[config.mk]
export PLATFORM = ihp-sg13g2
export DESIGN_NAME = store_buffer
export DESIGN_NICKNAME = d
export VERILOG_FILES = /design/src/rtl/store_buffer_pkg.sv /design/src/rtl/store_buffer_match.sv /design/src/rtl/store_buffer.sv
export SDC_FILE = /design/constraint.sdc
export NUM_CORES = 1
export LEC_CHECK = 0
export BUFFER_PORTS_ARGS = -buffer_cell sg13g2_buf_2
export CORE_MARGIN = 22
export CORE_UTILIZATION = 45
export CTS_BUF_LIST = sg13g2_buf_4
export CTS_CLUSTER_DIAMETER = 100
export DETAILED_ROUTE_END_ITERATION = 10
export GPL_TIMING_DRIVEN = 1
export HOLD_SLACK_MARGIN = 0.12
export SYNTH_ARGS = -nofsm -noshare
export SYNTH_HDL_FRONTEND = slang
export SYNTH_SLANG_ARGS = --single-unit
[constraint.sdc]
create_clock -name clk -period 2.3 [get_ports clk]
set_input_delay 0.23 -clock clk [delete_from_list [all_inputs] [get_ports clk]]
set_output_delay 0.23 -clock clk [all_outputs]
set_load 0.02 [all_outputs]
[src/rtl/store_buffer_pkg.sv]
// Shared constants and types for the store buffer. The optional feature
// macro STORE_BUFFER_FWD_EN is consumed in store_buffer.sv.
package store_buffer_pkg;

  localparam int SB_DEPTH = 4;
  localparam int SB_AW    = 32;
  localparam int SB_DW    = 32;

  // Which client owns the shared dmem port in a given cycle
  typedef enum logic [1:0] {
    PORT_IDLE,
    PORT_LOAD,
    PORT_DRAIN
  } port_use_e;

endpackage

[src/rtl/store_buffer_match.sv]
// Parallel word-address compare of a core address against buffered stores;
// reports a hit and the index of the youngest matching entry.
module store_buffer_match
  import store_buffer_pkg::*;
#(
  parameter int DEPTH = SB_DEPTH,
  parameter int WAW   = SB_AW - 2,
  localparam int PW   = $clog2(DEPTH)
) (
  input  logic [DEPTH*WAW-1:0] entry_waddr,
  input  logic [DEPTH-1:0]     entry_valid,
  input  logic [PW-1:0]        head,
  input  logic [WAW-1:0]       key,
  output logic                 hit,
  output logic [PW-1:0]        hit_idx
);

  logic [PW-1:0] idx;

  // Walk from oldest (head) to youngest so a later match overrides an earlier one
  always_comb begin
    hit     = 1'b0;
    hit_idx = head;
    idx     = head;
    for (int i = 0; i < DEPTH; i++) begin
      idx = head + PW'(i);
      if (entry_valid[idx] && (entry_waddr[int'(idx)*WAW +: WAW] == key)) begin
        hit     = 1'b1;
        hit_idx = idx;
      end
    end
  end

endmodule

[src/rtl/store_buffer.sv]
// Posted-write FIFO between core data port and dmem with load-hit handling.
// Define STORE_BUFFER_FWD_EN to forward load hits instead of stalling.
module store_buffer
  import store_buffer_pkg::*;
#(
  parameter int DEPTH = SB_DEPTH,
  parameter int AW    = SB_AW,
  parameter int DW    = SB_DW
) (
  input  logic                     clk,
  input  logic                     reset,
  input  logic                     core_we,
  input  logic                     core_re,
  input  logic [AW-1:0]            core_addr,
  input  logic [DW-1:0]            core_wd,
  output logic [DW-1:0]            core_rd,
  output logic                     stall,
  output logic                     mem_we,
  output logic [AW-1:0]            mem_addr,
  output logic [DW-1:0]            mem_wd,
  input  logic [DW-1:0]            mem_rd,
  output logic                     empty,
  output logic [$clog2(DEPTH):0]   count
);

  localparam int PW  = $clog2(DEPTH);
  localparam int WAW = AW - 2;

`ifdef STORE_BUFFER_FWD_EN
  localparam bit FWD_EN = 1'b1;
`else
  localparam bit FWD_EN = 1'b0;
`endif

  logic [AW-1:0]        addr_q  [DEPTH];
  logic [DW-1:0]        data_q  [DEPTH];
  logic [DEPTH-1:0]     valid_q;
  logic [PW-1:0]        head_q;
  logic [PW-1:0]        tail_q;
  logic [PW:0]          count_q;

  logic [DEPTH*WAW-1:0] entry_waddr;
  logic                 match_hit;
  logic [PW-1:0]        hit_idx;
  logic                 load_hit;
  logic                 full;
  logic                 enq;
  logic                 deq;
  port_use_e            port_use;

  always_comb begin
    entry_waddr = '0;
    for (int i = 0; i < DEPTH; i++) begin
      entry_waddr[i*WAW +: WAW] = addr_q[i][AW-1:2];
    end
  end

  store_buffer_match #(
    .DEPTH (DEPTH),
    .WAW   (WAW)
  ) u_match (
    .entry_waddr (entry_waddr),
    .entry_valid (valid_q),
    .head        (head_q),
    .key         (core_addr[AW-1:2]),
    .hit         (match_hit),
    .hit_idx     (hit_idx)
  );

  assign full     = (count_q == (PW+1)'(DEPTH));
  assign empty    = (count_q == '0);
  assign count    = count_q;
  assign load_hit = core_re && match_hit;
  assign enq      = core_we && !full;
  assign deq      = (port_use == PORT_DRAIN);

  // A missing load owns the port; otherwise drain, but never while reset is
  // asserted so discarded entries cannot leak into dmem.
  always_comb begin
    port_use = PORT_IDLE;
    if (core_re && !match_hit) begin
      port_use = PORT_LOAD;
    end else if (!empty && reset) begin
      port_use = PORT_DRAIN;
    end

    mem_we   = (port_use == PORT_DRAIN);
    mem_addr = (port_use == PORT_DRAIN) ? addr_q[head_q] : core_addr;
    mem_wd   = data_q[head_q];

    core_rd  = (FWD_EN && load_hit) ? data_q[hit_idx] : mem_rd;
    stall    = (core_we && full) || (!FWD_EN && load_hit && !core_we);
  end

  always_ff @(posedge clk) begin
    if (!reset) begin
      head_q  <= '0;
      tail_q  <= '0;
      count_q <= '0;
      valid_q <= '0;
    end else begin
      if (enq) begin
        valid_q[tail_q] <= 1'b1;
        tail_q          <= tail_q + 1'b1;
      end
      if (deq) begin
        valid_q[head_q] <= 1'b0;
        head_q          <= head_q + 1'b1;
      end
      if (enq && !deq) begin
        count_q <= count_q + 1'b1;
      end else if (deq && !enq) begin
        count_q <= count_q - 1'b1;
      end
    end
  end

  // Payload storage needs no reset; valid_q qualifies every entry
  always_ff @(posedge clk) begin
    if (enq) begin
      addr_q[tail_q] <= core_addr;
      data_q[tail_q] <= core_wd;
    end
  end

endmodule

### After elaboration in Yosys (flattened, before gate mapping)

Memory sizes are Yosys's and may differ from the RTL's. A register that Yosys moved wholly into a read port is not among the register bits.
Cells that the tools add are included.
Widths: inputs -> output; s select.

* bits in registers: 11
* RAM bits: 256
* output and inout bits: 102
* memories: 2

Memory list
* addr_q: depth 4, bits a word 32, read ports 5, clocked after memory_dff 1, write ports 1, line store_buffer.sv:35 `logic [AW-1:0] addr_q [DEPTH];`
* data_q: depth 4, bits a word 32, read ports 1, clocked after memory_dff 1, write ports 1, line store_buffer.sv:36 `logic [DW-1:0] data_q [DEPTH];`

* add/subtract/negate cells: 6
* $mul: 4
* $lt $le $gt $ge: 7
* equal/unequal tests: 6
* shift-type cells: 4
* mux-type cells: 30
* bitwise gates (word level): 3
* reduce and logical (&&, ||, !) cells: 23

Operator list (number)
* $shiftx 120x32->30: 4
* $eq 30x30->1: 4
* $mux 32: 1
* $mul 2x4->6 const B: 4
* $lt 2x3->1 const B: 5
* $logic_and 1x1->1: 14
* $mux 1: 12
* $mux 2: 6
* $mux 4: 3
* $bmux 1 s2: 4
* $logic_not 1->1: 6
* $mux 3: 2
* $add 2x1->2 const B: 2
* $add 2x2->2 const B: 2
* $and 4x4->4: 1
* $demux 1 s2: 2
* $ge 2x1->1 const B: 2
* $not 4->4: 1
* $or 4x4->4: 1
* $add 3x1->3 const B: 1
* $eq 3x3->1 const B: 1
* $logic_not 3->1: 1
* $sub 3x1->3 const B: 1
* $eq 2x2->1 const B: 1
* 2 further kinds: 2

### Depth between registers and ports, before layout

Gate-level depths: netlist of the first run.

* depth in word-level cells: 15
* depth in mapped cells: 17
* mapped depth without buffers: 10

### Modules after synthesis

A second synthesis of the first run with hierarchy kept.

* cells, all modules: 1475
* area total of the unflattened synthesis: 32143.1 µm²

Modules (own cells, without submodules)
* store_buffer: instances 1, cells each 778, area each 22921.3 µm², sequential area each 13178.0 µm²
* store_buffer_match: instances 1, cells each 697, area each 9221.8 µm², sequential area each 0.0 µm²

### Worst setup path after synthesis of the first run

No wires, ideal clock.

* path type: reg2out
* from: reg head_q[0]
* to: out mem_addr[22]
* arrival time: 1.972 ns
* required time: 2.070 ns
* slack: 0.098 ns
* stages on the path, launching flop included: 17
* buffers on the path: 6
* cell sequence: dfrbpq_1 > buf_8 > buf_16 > buf_16 > mux2_2 > a22oi_1 > a21oi_1 > nor4_2 > nand4_1 > nor4_2 > nor4_2 > a21oi_2 > buf_8 > and2_2 > buf_16 > buf_16 > mux2_1

* word-level cells in the longest chain between the ends: 13

RTL lines
* start, declared: line store_buffer.sv:38 `logic [PW-1:0] head_q;`
* start signal, assigned: line store_buffer.sv:108 `head_q <= head_q + 1'b1;`
* $add 2x1->2 or $mul 2x4->6 (tied branches): line store_buffer_match.sv:26, store_buffer_match.sv:27
* $mul 2x4->6 or $shiftx 120x32->30 (tied branches): line store_buffer_match.sv:27 `if (entry_valid[idx] && (entry_waddr[int'(idx)*WAW +: WAW] == key)) begin`
* $shiftx 120x32->30 or $eq 30x30->1 (tied branches): line store_buffer_match.sv:27
* $eq 30x30->1 or $logic_and 1x1->1 (tied branches): line store_buffer_match.sv:27
* $logic_and 1x1->1 or $mux 1 (tied branches): line store_buffer_match.sv:27
* $mux 1 (2 in series): line store_buffer_match.sv:27
* $mux 1 (*): line store_buffer_match.sv:27
* $logic_not 1->1 (*): line store_buffer.sv:81 `if (core_re && !match_hit) begin`
* $logic_and 1x1->1 (*): line store_buffer.sv:81
* $mux 2 (*): line store_buffer.sv:81
* $eq 2x2->1 (*)
* net mem_we: line store_buffer.sv:18 `output logic mem_we,`
* $mux 32 (*): line store_buffer.sv:88 `mem_addr = (port_use == PORT_DRAIN) ? addr_q[head_q] : core_addr;`
* end, declared: line store_buffer.sv:19 `output logic [AW-1:0] mem_addr,`

The timed path passes the listed nets; every way through them passes the cells marked *. The select of a mux whose other input is x is not followed.

### Worst setup path in the final report of the first run

* from: reg head_q[1]
* to: out mem_addr[18]

* word-level cells in the longest chain between the ends: 13

RTL lines (line)
* $add 2x1->2 or $mul 2x4->6 (tied branches): store_buffer_match.sv:26, store_buffer_match.sv:27
* $mul 2x4->6 or $shiftx 120x32->30 (tied branches): store_buffer_match.sv:27
* $shiftx 120x32->30 or $eq 30x30->1 (tied branches): store_buffer_match.sv:27
* $eq 30x30->1 or $logic_and 1x1->1 (tied branches): store_buffer_match.sv:27
* $logic_and 1x1->1 or $mux 1 (tied branches): store_buffer_match.sv:27
* $mux 1 (2 in series): store_buffer_match.sv:27
* $mux 1 (*): store_buffer_match.sv:27
* $logic_not 1->1 (*): store_buffer.sv:81
* $logic_and 1x1->1 (*): store_buffer.sv:81
* $mux 2 (*): store_buffer.sv:81
* $eq 2x2->1 (*): store_buffer.sv:88
* $mux 32 (*): store_buffer.sv:88

Mark *: on every way between the ends. The rest lies on a longest branch, timed or not. The select of a mux whose other input is x is not followed.

==> out/summary.txt, run 1 <==
Outcome: finished with violations
Failing checks: setup timing
Mux contribution to synthesized area: 0.3185
Worst Reg-to-Reg Cells: 14
CTS sink count: 269
Worst-path clk slew: 0.06 ns
Vias in the first global route: 13906
Die Ht: 309.5 um
CTS H-tree lvls: 3
Post-synthesis cell type count: 39
Synthesized area: 31710 um^2
Period utilization: 1.311
Largest family of logic cells by synthesized area: multiplexers
Core ar.: 70110 um^2
Io pins: 202
Initial Util: 0.4523
Compound-Gate Fraction of Synth Area: 0.05337
Most frequent cells in the layout: mux2_1 (326), tiehi (269), dfrbpq_1 (267)
Period minus WS final: 3.015 ns
WHS Endpoint: addr_q[0][16]$_DFFE_PP_
Simple-gate share of the synthesized area: 0.07730
Final setup violation count: 34
PnR worst setup slack: -0.7150 ns
Row cnt: 70
CTS tree: built
DR WL Metal4: 2995 um
Critical register-to-register path endpoint: count[2]$_SDFFE_PN0P_
TritonCTS Buffers: 43
Fmax: 331.7 MHz
Relative slew slack: 0.8291
Placed instance area: 35140 um^2
Finished Cell Area: 37250 um^2
Die Width: 309.5 um
Drt via density: 6.186
Skew-Pair Late Insertion Delay: 0.43 ns
Worst hold stages: 3
Buffers from clock root to sink, at most: 3
DRC: 0
Initial antenna violation count: 0
Total track usage: 0.09594
Largest net degree at the start of global routing: 9
First drt pass iteration count: 5
Seq cells post-synth: 269
Routability congestion estimate: 0.5648
Pins Over Slew Limit: 0
Syn avg cell area: 20.51 um^2
Clk_skew: 0.04223 ns
CP Data Arrival Time: 2.79 ns
Area delta synth->final: 17.47%
Diode count: 0
First-pass GRT wire length: 104800 um
Detail Placement HPWL: 57170 um
P per Cell Area: 429.5 nW/um^2
Number of port buffers: 137
DR WL Metal3: 31300 um
Tap cell count: 0
Xor and xnor area share after synthesis: 0.04440
Remaining global-route overflow: 0
Max-fanout violation count: 0
Most common cell after layout, fill and taps aside: mux2_1
RR Startpoint: head_q[1]$_SDFFE_PN0P_
Crit start category: flip-flop
Final WL: 71110 um
Leading area contributor after synthesis: dfrbpq_1
Top cell type's share of synthesized area: 0.4156
Worst-Margin Slew: 0.4284 ns
Clock Root Buffer: buf_4
FF-to-FF setup slack: 0.01 ns
Dpl ws: -0.3716 ns
Area contributors post-synth: dfrbpq_1 (42%), mux2_1 (19%), mux4_1 (12%)
YS warnings: 1
Wire per inst: 33.04 um
Worst path required time: 2.07 ns
Endpoints failing hold: 0
Sequential area share after synthesis: 0.4156
Cells after Synth: 1546
Crit path kind: reg2out
Die footprint: 95760 um^2
Unrepaired setup endpoints after global routing: yes
CP max FO: 8
CP endpoint kind: primary output
Layout fillers: 3868
Post-layout net count: 2247
Hold Startpoint: core_addr[16]
Routed Metal2 length: 36690 um
LEAKAGE: 2.278 uW
Fraction of layout cells with a size suffix above 1: 0.1441
Max-Cap Viols: 0
DRT iter0 DRCs: 754
Peak supply drop: 7.662 mV
Commonest register cell after synthesis: dfrbpq_1
Antenna-violating nets left: 0
Path type of the worst min-delay path: in2reg
Vias: 13313
-- per-layer routing --
| layer | track usage | share of wire |
|---|---|---|
| Metal2 | 0.2330 | 0.52 |
| Metal3 | 0.1528 | 0.44 |
| Metal4 | 0.006185 | 0.042 |
| Metal5 | 0.0005417 | 0.0018 |
-- kinds of logic after synthesis --
| family | after synthesis |
|---|---|
| flops | 269 |
| compound gates | 172 |
| other cells | 1 |
| xor+xnor | 97 |
| buf+inv | 286 |
| mux | 443 |
| simple gates | 278 |
-- synthesized netlist by cell type (all sizes together), types with 6 or more instances --
cell      n
mux2    341
dfrbpq  269
buf     243
o21ai   113
nand2   106
mux4    102
xnor2    94
nor2     53
inv      43
a21oi    24
nand4    20
nand3    17
a221oi   15
a22oi    15
nand2b   15
nor4     14
and2     13
or2      10
nor3      9
nor2b     6
-- sequential cells by signal, indices dropped and copies added, names as in the netlist, named ones only --
register  cells
addr_q      128
data_q      128
tail_q        2
head_q        2
valid_q       4
count         3
-- how the worst max path moves through the flow --
stage                                       from            to
after floorplan           head_q[0]$_SDFFE_PN0P_  mem_addr[22]
after global placement    head_q[0]$_SDFFE_PN0P_   mem_addr[9]
after global routing      head_q[1]$_SDFFE_PN0P_  mem_addr[18]
final                     head_q[1]$_SDFFE_PN0P_  mem_addr[18]
after CTS                 head_q[1]$_SDFFE_PN0P_  mem_addr[18]
after detailed placement  head_q[0]$_SDFFE_PN0P_  mem_addr[18]
-- final cells by class --
class / count / area (um^2) / area share
Inverter: 43 / 241.3 / 0.006478
Clock inverter: 1 / 10.89 / 0.0002923
Multi-Input combinational cell: 990 / 15670 / 0.4207
Tie cell: 269 / 1952 / 0.05241
Sequential cell: 269 / 13180 / 0.3539
Clock buffer: 49 / 711.2 / 0.01909
Timing Repair Buffer: 531 / 5483 / 0.1472
-- critical path: stages, from the launching register on --
cell	delay, ns
dfrbpq_2	0.24
buf_2	0.11
buf_8	0.08
buf_4	0.12
mux2_1	0.18
xnor2_1	0.13
buf_2	0.13
nand4_1	0.21
or4_1	0.22
nor4_2	0.17
nor4_2	0.08
a21oi_2	0.08
and2_2	0.15
buf_8	0.11
buf_16	0.08
mux2_1	0.17
buf_8	0.09
-- stage by stage --
step	power (uW)	setup TNS (ns)	utilization	std cells	hold WS, ns
finish	16000	-23.41	0.5313	2152	0.1625
global route	16690	-30.91	0.5313	2152	0.1314
CTS	15980	-21.54	0.5288	2145	0.1238
detailed placement	14000	-11.20	0.5012	2037	0.3010
global placement	13890	-8.517	0.5012	2037	0.2994
floorplan	12510	0	-	1814	0.2817
-- repair_timing --
action                     4_1_cts  5_1_grt
resized for setup               36       13
pin swaps                       19        8
hold buffers                    50        5
setup endpoints to repair       40       45
setup buffers                    8       15
hold endpoints to repair       159        5
-- power by group --
part	internal (uW)	switching (uW)	total, uW
sequential	8110	678	8780
clock	789	1080	1870
combinational	2920	2420	5340
Power figures use the tool's default switching activity.
==> inputs of run 2 (changes only) <==
CAP_MARGIN = 5   (was not set)
CELL_PAD_IN_SITES_DETAIL_PLACEMENT = 1   (was not set)
CELL_PAD_IN_SITES_GLOBAL_PLACEMENT = 1   (was not set)
PLACE_DENSITY_LB_ADDON = 0.1   (was not set)
==> out/summary.txt, run 2 (synthesized netlist as in run 1, its figures left out) <==
Die Ht: 309.5 um
Diode count: 0
Initial antenna violation count: 0
Crit. Startpoint: head_q[0]$_SDFFE_PN0P_
DRC: 0
Initial Util: 0.4523
CTS tree: built
Detail Placement HPWL: 62990 um
Largest net degree at the start of global routing: 9
Fin util: 0.5475
Clock Root Buffer: buf_4
Relative slew slack: 0.8666
Wire per inst: 35.37 um
CP endpoint: mem_addr[7]
Layout fillers: 4411
First drt pass iteration count: 5
First-pass GRT wire length: 114100 um
Vias: 13695
Placed instance area: 35670 um^2
Tap cell count: 0
Peak supply drop: 7.824 mV
LEAKAGE: 2.054 uW
Outcome: finished with violations
Area delta synth->final: 21.06%
TritonCTS Buffers: 45
PnR worst setup slack: -0.6986 ns
DRT iter0 DRCs: 871
Post-layout net count: 2306
FF-to-FF setup slack: -0.05 ns
Largest regs: addr_q x128, data_q x128, valid_q x4
Vias in the first global route: 14538
Core ar.: 70110 um^2
Worst Reg-to-Reg Cells: 14
Drt via density: 6.188
Design Power: 16400 uW
Io pins: 202
Crit-path max cell delay: 0.23 ns
Period minus WS final: 2.999 ns
Antenna-violating nets left: 0
Final setup violation count: 39
Most common cell after layout, fill and taps aside: mux2_1
Die footprint: 95760 um^2
Finished Cell Area: 38390 um^2
CP cell instances: buf_8, buf_8, buf_8, mux2_1, mux2_1, xnor2_1, nand4_1, nor4_2, and3_1, nor4_2, a21oi_2, and2_2, buf_16, buf_16, mux2_2, buf_8
Buffers from clock root to sink, at most: 3
P per Cell Area: 427.3 nW/um^2
Row cnt: 70
Dpl ws: -0.7580 ns
Clk_skew: 0.04460 ns
Crit start category: flip-flop
Die Width: 309.5 um
Fraction of layout cells with a size suffix above 1: 0.1604
Most numerous cell on the critical path: buf_8
CP Data Arrival Time: 2.77 ns
CTS sink count: 269
Total track usage: 0.1061
Skew-Pair Late Insertion Delay: 0.44 ns
Remaining global-route overflow: 0
Fmax: 333.5 MHz
Crit path kind: reg2out
Slowest CP cell: nand4_1
Final WL: 78280 um
Pins Over Slew Limit: 0
Failing checks: setup timing
Routability congestion estimate: 0.5570
CP endpoint kind: primary output
Path type of the worst min-delay path: in2reg
CTS H-tree lvls: 3
Unrepaired setup endpoints after global routing: yes
Period utilization: 1.304
Max-fanout violation count: 0
CP max FO: 8
Worst-Margin Slew: 0.3346 ns
Max-Cap Viols: 0
Worst path required time: 2.07 ns
Number of port buffers: 137
Most frequent cells in the layout: mux2_1 (320), tiehi (269), buf_1 (268)
Hold_ws: 0.1744 ns
Endpoints failing hold: 0
RR Startpoint: head_q[0]$_SDFFE_PN0P_
Worst-path clk slew: 0.06 ns
[run 2: cell types whose count changed in the layout (fill, tap and decap cells not counted), sizes merged]
cell and change:
inv +4, dlygate4sd3 +11, buf +46
[run 2: critical path, delay by kind of cell (launching register included)]
family,cells,cell delay [ns]
and+or+nand+nor,5,0.78
xor gates and xnor gates,1,0.20
DFF,1,0.21
AOI/OAI and AO/OA,1,0.09
buffers and inverters,6,0.55
muxes,3,0.50
[run 2: report_power, final]
group	switching [uW]	internal, uW
sequential	686	8100
clock	1160	812
combinational	2570	3070
total	4420	12000
[run 2: per-layer routing]
metal,track usage,routed length (um),up-vias
Metal1,-,-,6844
Metal2,0.2745,42310,6504
Metal3,0.1595,32610,341
Metal4,0.002754,3271,6
Metal5,0,87,-
[run 2: worst min path at each step]
stage | cells past startpoint | start | endpoint | slack (ns)
after floorplan | 2 | addr_q[1][14]$_DFFE_PP_ | addr_q[1][14]$_DFFE_PP_ | 0.28
after global placement | 2 | addr_q[2][16]$_DFFE_PP_ | addr_q[2][16]$_DFFE_PP_ | 0.30
after detailed placement | 1 | data_q[0][15]$_DFFE_PP_ | data_q[0][15]$_DFFE_PP_ | 0.31
after CTS | 3 | core_addr[26] | addr_q[0][26]$_DFFE_PP_ | 0.12
after global routing | 3 | core_addr[2] | addr_q[2][2]$_DFFE_PP_ | 0.13
final | 3 | core_addr[5] | addr_q[1][5]$_DFFE_PP_ | 0.17
[run 2: area by class of cell]
| type | instances | area (um^2) | share of cell area |
|---|---|---|---|
| clock buffer | 49 | 711.2 | 0.01853 |
| clock inverter | 5 | 59.88 | 0.001560 |
| inverter | 43 | 248.6 | 0.006475 |
| multi-input combinational | 990 | 15750 | 0.4103 |
| sequential | 269 | 13180 | 0.3434 |
| tie | 269 | 1952 | 0.05086 |
| timing repair buffer | 588 | 6485 | 0.1689 |
[run 2: per-stage QoR]
step / instances / TNS (ns)
2_1_floorplan: 1814 / 0
3_3_place_gp: 2074 / -8.547
3_5_place_dp: 2076 / -29.97
4_1_cts: 2189 / -22.17
5_1_grt: 2213 / -29.59
6_report: 2213 / -22.79
[run 2: timing repair]
| item | in CTS | in global routing |
|---|---|---|
| gates cloned | 0 | 0 |
| pin swaps | 30 | 28 |
| endpoints found under the setup margin | 45 | 44 |
| resized for setup | 38 | 46 |
| hold buffers | 53 | 13 |
| setup buffers | 9 | 13 |
| hold endpoints to repair | 159 | 13 |
==> inputs of run 3 (changes only) <==
CORE_ASPECT_RATIO = 0.75   (was not set)
==> out/summary.txt, run 3 (synthesized netlist as in run 1, its figures left out) <==
Outcome: finished with violations
Failing checks: setup timing
Largest net degree at the start of global routing: 9
Detail Placement HPWL: 63120 um
Period minus WS final: 3.078 ns
Fmax: 324.9 MHz
Finished Cell Area: 38150 um^2
CP endpoint kind: primary output
Worst Reg-to-Reg Cells: 15
Die Ht: 273.9 um
Pins Over Slew Limit: 0
Peak supply drop: 19.28 mV
Crit path kind: reg2out
Worst-Margin Slew: 0.3303 ns
Int Pwr: 11960 uW
Number of port buffers: 137
Register Area: 13180 um^2
Vias in the first global route: 14567
Vias: 13061
Skew-Pair Late Insertion Delay: 0.45 ns
Total track usage: 0.1035
Clock Root Buffer: buf_4
Initial Util: 0.4566
Buffers from clock root to sink, at most: 3
Die footprint: 96010 um^2
Final WL: 78120 um
PnR worst setup slack: -0.7782 ns
Final setup violation count: 41
CTS tree: built
First drt pass iteration count: 5
Hold_ws: 0.1680 ns
Max-fanout violation count: 0
Remaining global-route overflow: 0
Tap cell count: 0
Most common cell after layout, fill and taps aside: mux2_1
TritonCTS Buffers: 44
Post-layout net count: 2288
Worst-path clk slew: 0.07 ns
Net load switching power: 4427 uW
Gate power share: 0.342
DRT iter0 DRCs: 521
Io pins: 202
Routability congestion estimate: 0.5682
Design Power: 16390 uW
Unrepaired setup endpoints after global routing: yes
Worst path required time: 2.07 ns
Relative slew slack: 0.8683
Most frequent cells in the layout: mux2_1 (322), tiehi (269), dfrbpq_1 (268)
Clock share of power: 0.118
Row cnt: 60
LEAKAGE: 2.023 uW
Clk_skew: 0.04514 ns
Largest regs: addr_q x128, data_q x128, valid_q x4
Path type of the worst min-delay path: in2reg
CP max FO: 7
FF-to-FF setup slack: -0.09 ns
Period utilization: 1.338
Diode count: 0
Placed instance area: 35550 um^2
Sum Neg Setup Slack: -24.91 ns
Layout fillers: 4346
Core ar.: 69460 um^2
Max-Cap Viols: 0
Multi-input gate area: 15740 um^2
Reg power frac: 0.540
Fin util: 0.5493
Initial antenna violation count: 0
Switching portion of total power: 0.2701
P per Cell Area: 429.7 nW/um^2
Antenna-violating nets left: 0
Drt via density: 5.956
CTS H-tree lvls: 3
Die Width: 350.5 um
DRC: 0
CTS sink count: 269
Fraction of layout cells with a size suffix above 1: 0.1550
Worst hold stages: 4
CP Data Arrival Time: 2.85 ns
First-pass GRT wire length: 113800 um
Endpoints failing hold: 0
Crit start category: flip-flop
Area delta synth->final: 20.32%
Wire per inst: 35.62 um
-- run 3: worst max-delay path, cell delays in order (launching register included) --
cell and delay [ns]:
dfrbpq_2 0.22, buf_8 0.10, buf_16 0.08, buf_16 0.06, buf_2 0.12, mux4_1 0.26, xnor2_1 0.22, nand4_1 0.20
nor4_2 0.16, and3_1 0.17, nor4_2 0.07, a21oi_2 0.09, and2_2 0.14, buf_16 0.10, buf_16 0.08, buf_16 0.06
mux2_1 0.17, buf_8 0.09
-- run 3: repair_timing --
action | CTS | global route
hold buffers | 54 | 11
endpoints found under the setup margin | 44 | 45
endpoints found under the hold margin | 162 | 13
resized for setup | 25 | 29
pin swaps | 11 | 31
setup buffers | 31 | 12
-- run 3: final timing paths --
path | end | from
worst max register to register | count[2]$_SDFFE_PN0P_ | head_q[0]$_SDFFE_PN0P_
worst min-delay path | addr_q[2][11]$_DFFE_PP_ | core_addr[11]
worst max-delay path | mem_addr[9] | head_q[0]$_SDFFE_PN0P_
worst min register to register | data_q[1][30]$_DFFE_PP_ | data_q[1][30]$_DFFE_PP_
-- run 3: per-stage QoR --
| stage | std cells | setup slack [ns] |
|---|---|---|
| 2_1_floorplan | 1814 | 0.09779 |
| 3_3_place_gp | 2051 | -0.3679 |
| 3_5_place_dp | 2051 | -0.3858 |
| 4_1_cts | 2173 | -0.8072 |
| 5_1_grt | 2193 | -0.9473 |
| 6_report | 2193 | -0.7782 |
-- run 3: metal layers --
metal / part of all wire / routed length (um) / track usage / up-vias
Metal5: 0.0015 / 120 / 0 / -
Metal2: 0.48 / 37120 / 0.2198 / 6123
Metal3: 0.51 / 39540 / 0.1946 / 149
Metal1: - / - / - / 6783
Metal4: 0.017 / 1334 / 0.001004 / 6
-- run 3: layout make-up --
class	count	area share
Inverter	43	0.006325
Tie cell	269	0.05117
Timing Repair Buffer	571	0.1652
Multi-Input combinational cell	990	0.4125
Sequential cell	269	0.3454
Clock buffer	49	0.01864
Clock inverter	2	0.0007609
-- run 3: power by group through the flow --
stage                     sequential (uW)  clock [uW]  combinational [uW]
final                                8850        1940                5600
after global routing                 8960        2140                6010
after CTS                            8850        1970                5460
after detailed placement             8940           0                5260
after global placement               8890           0                5190
after floorplan                      8480           0                4040
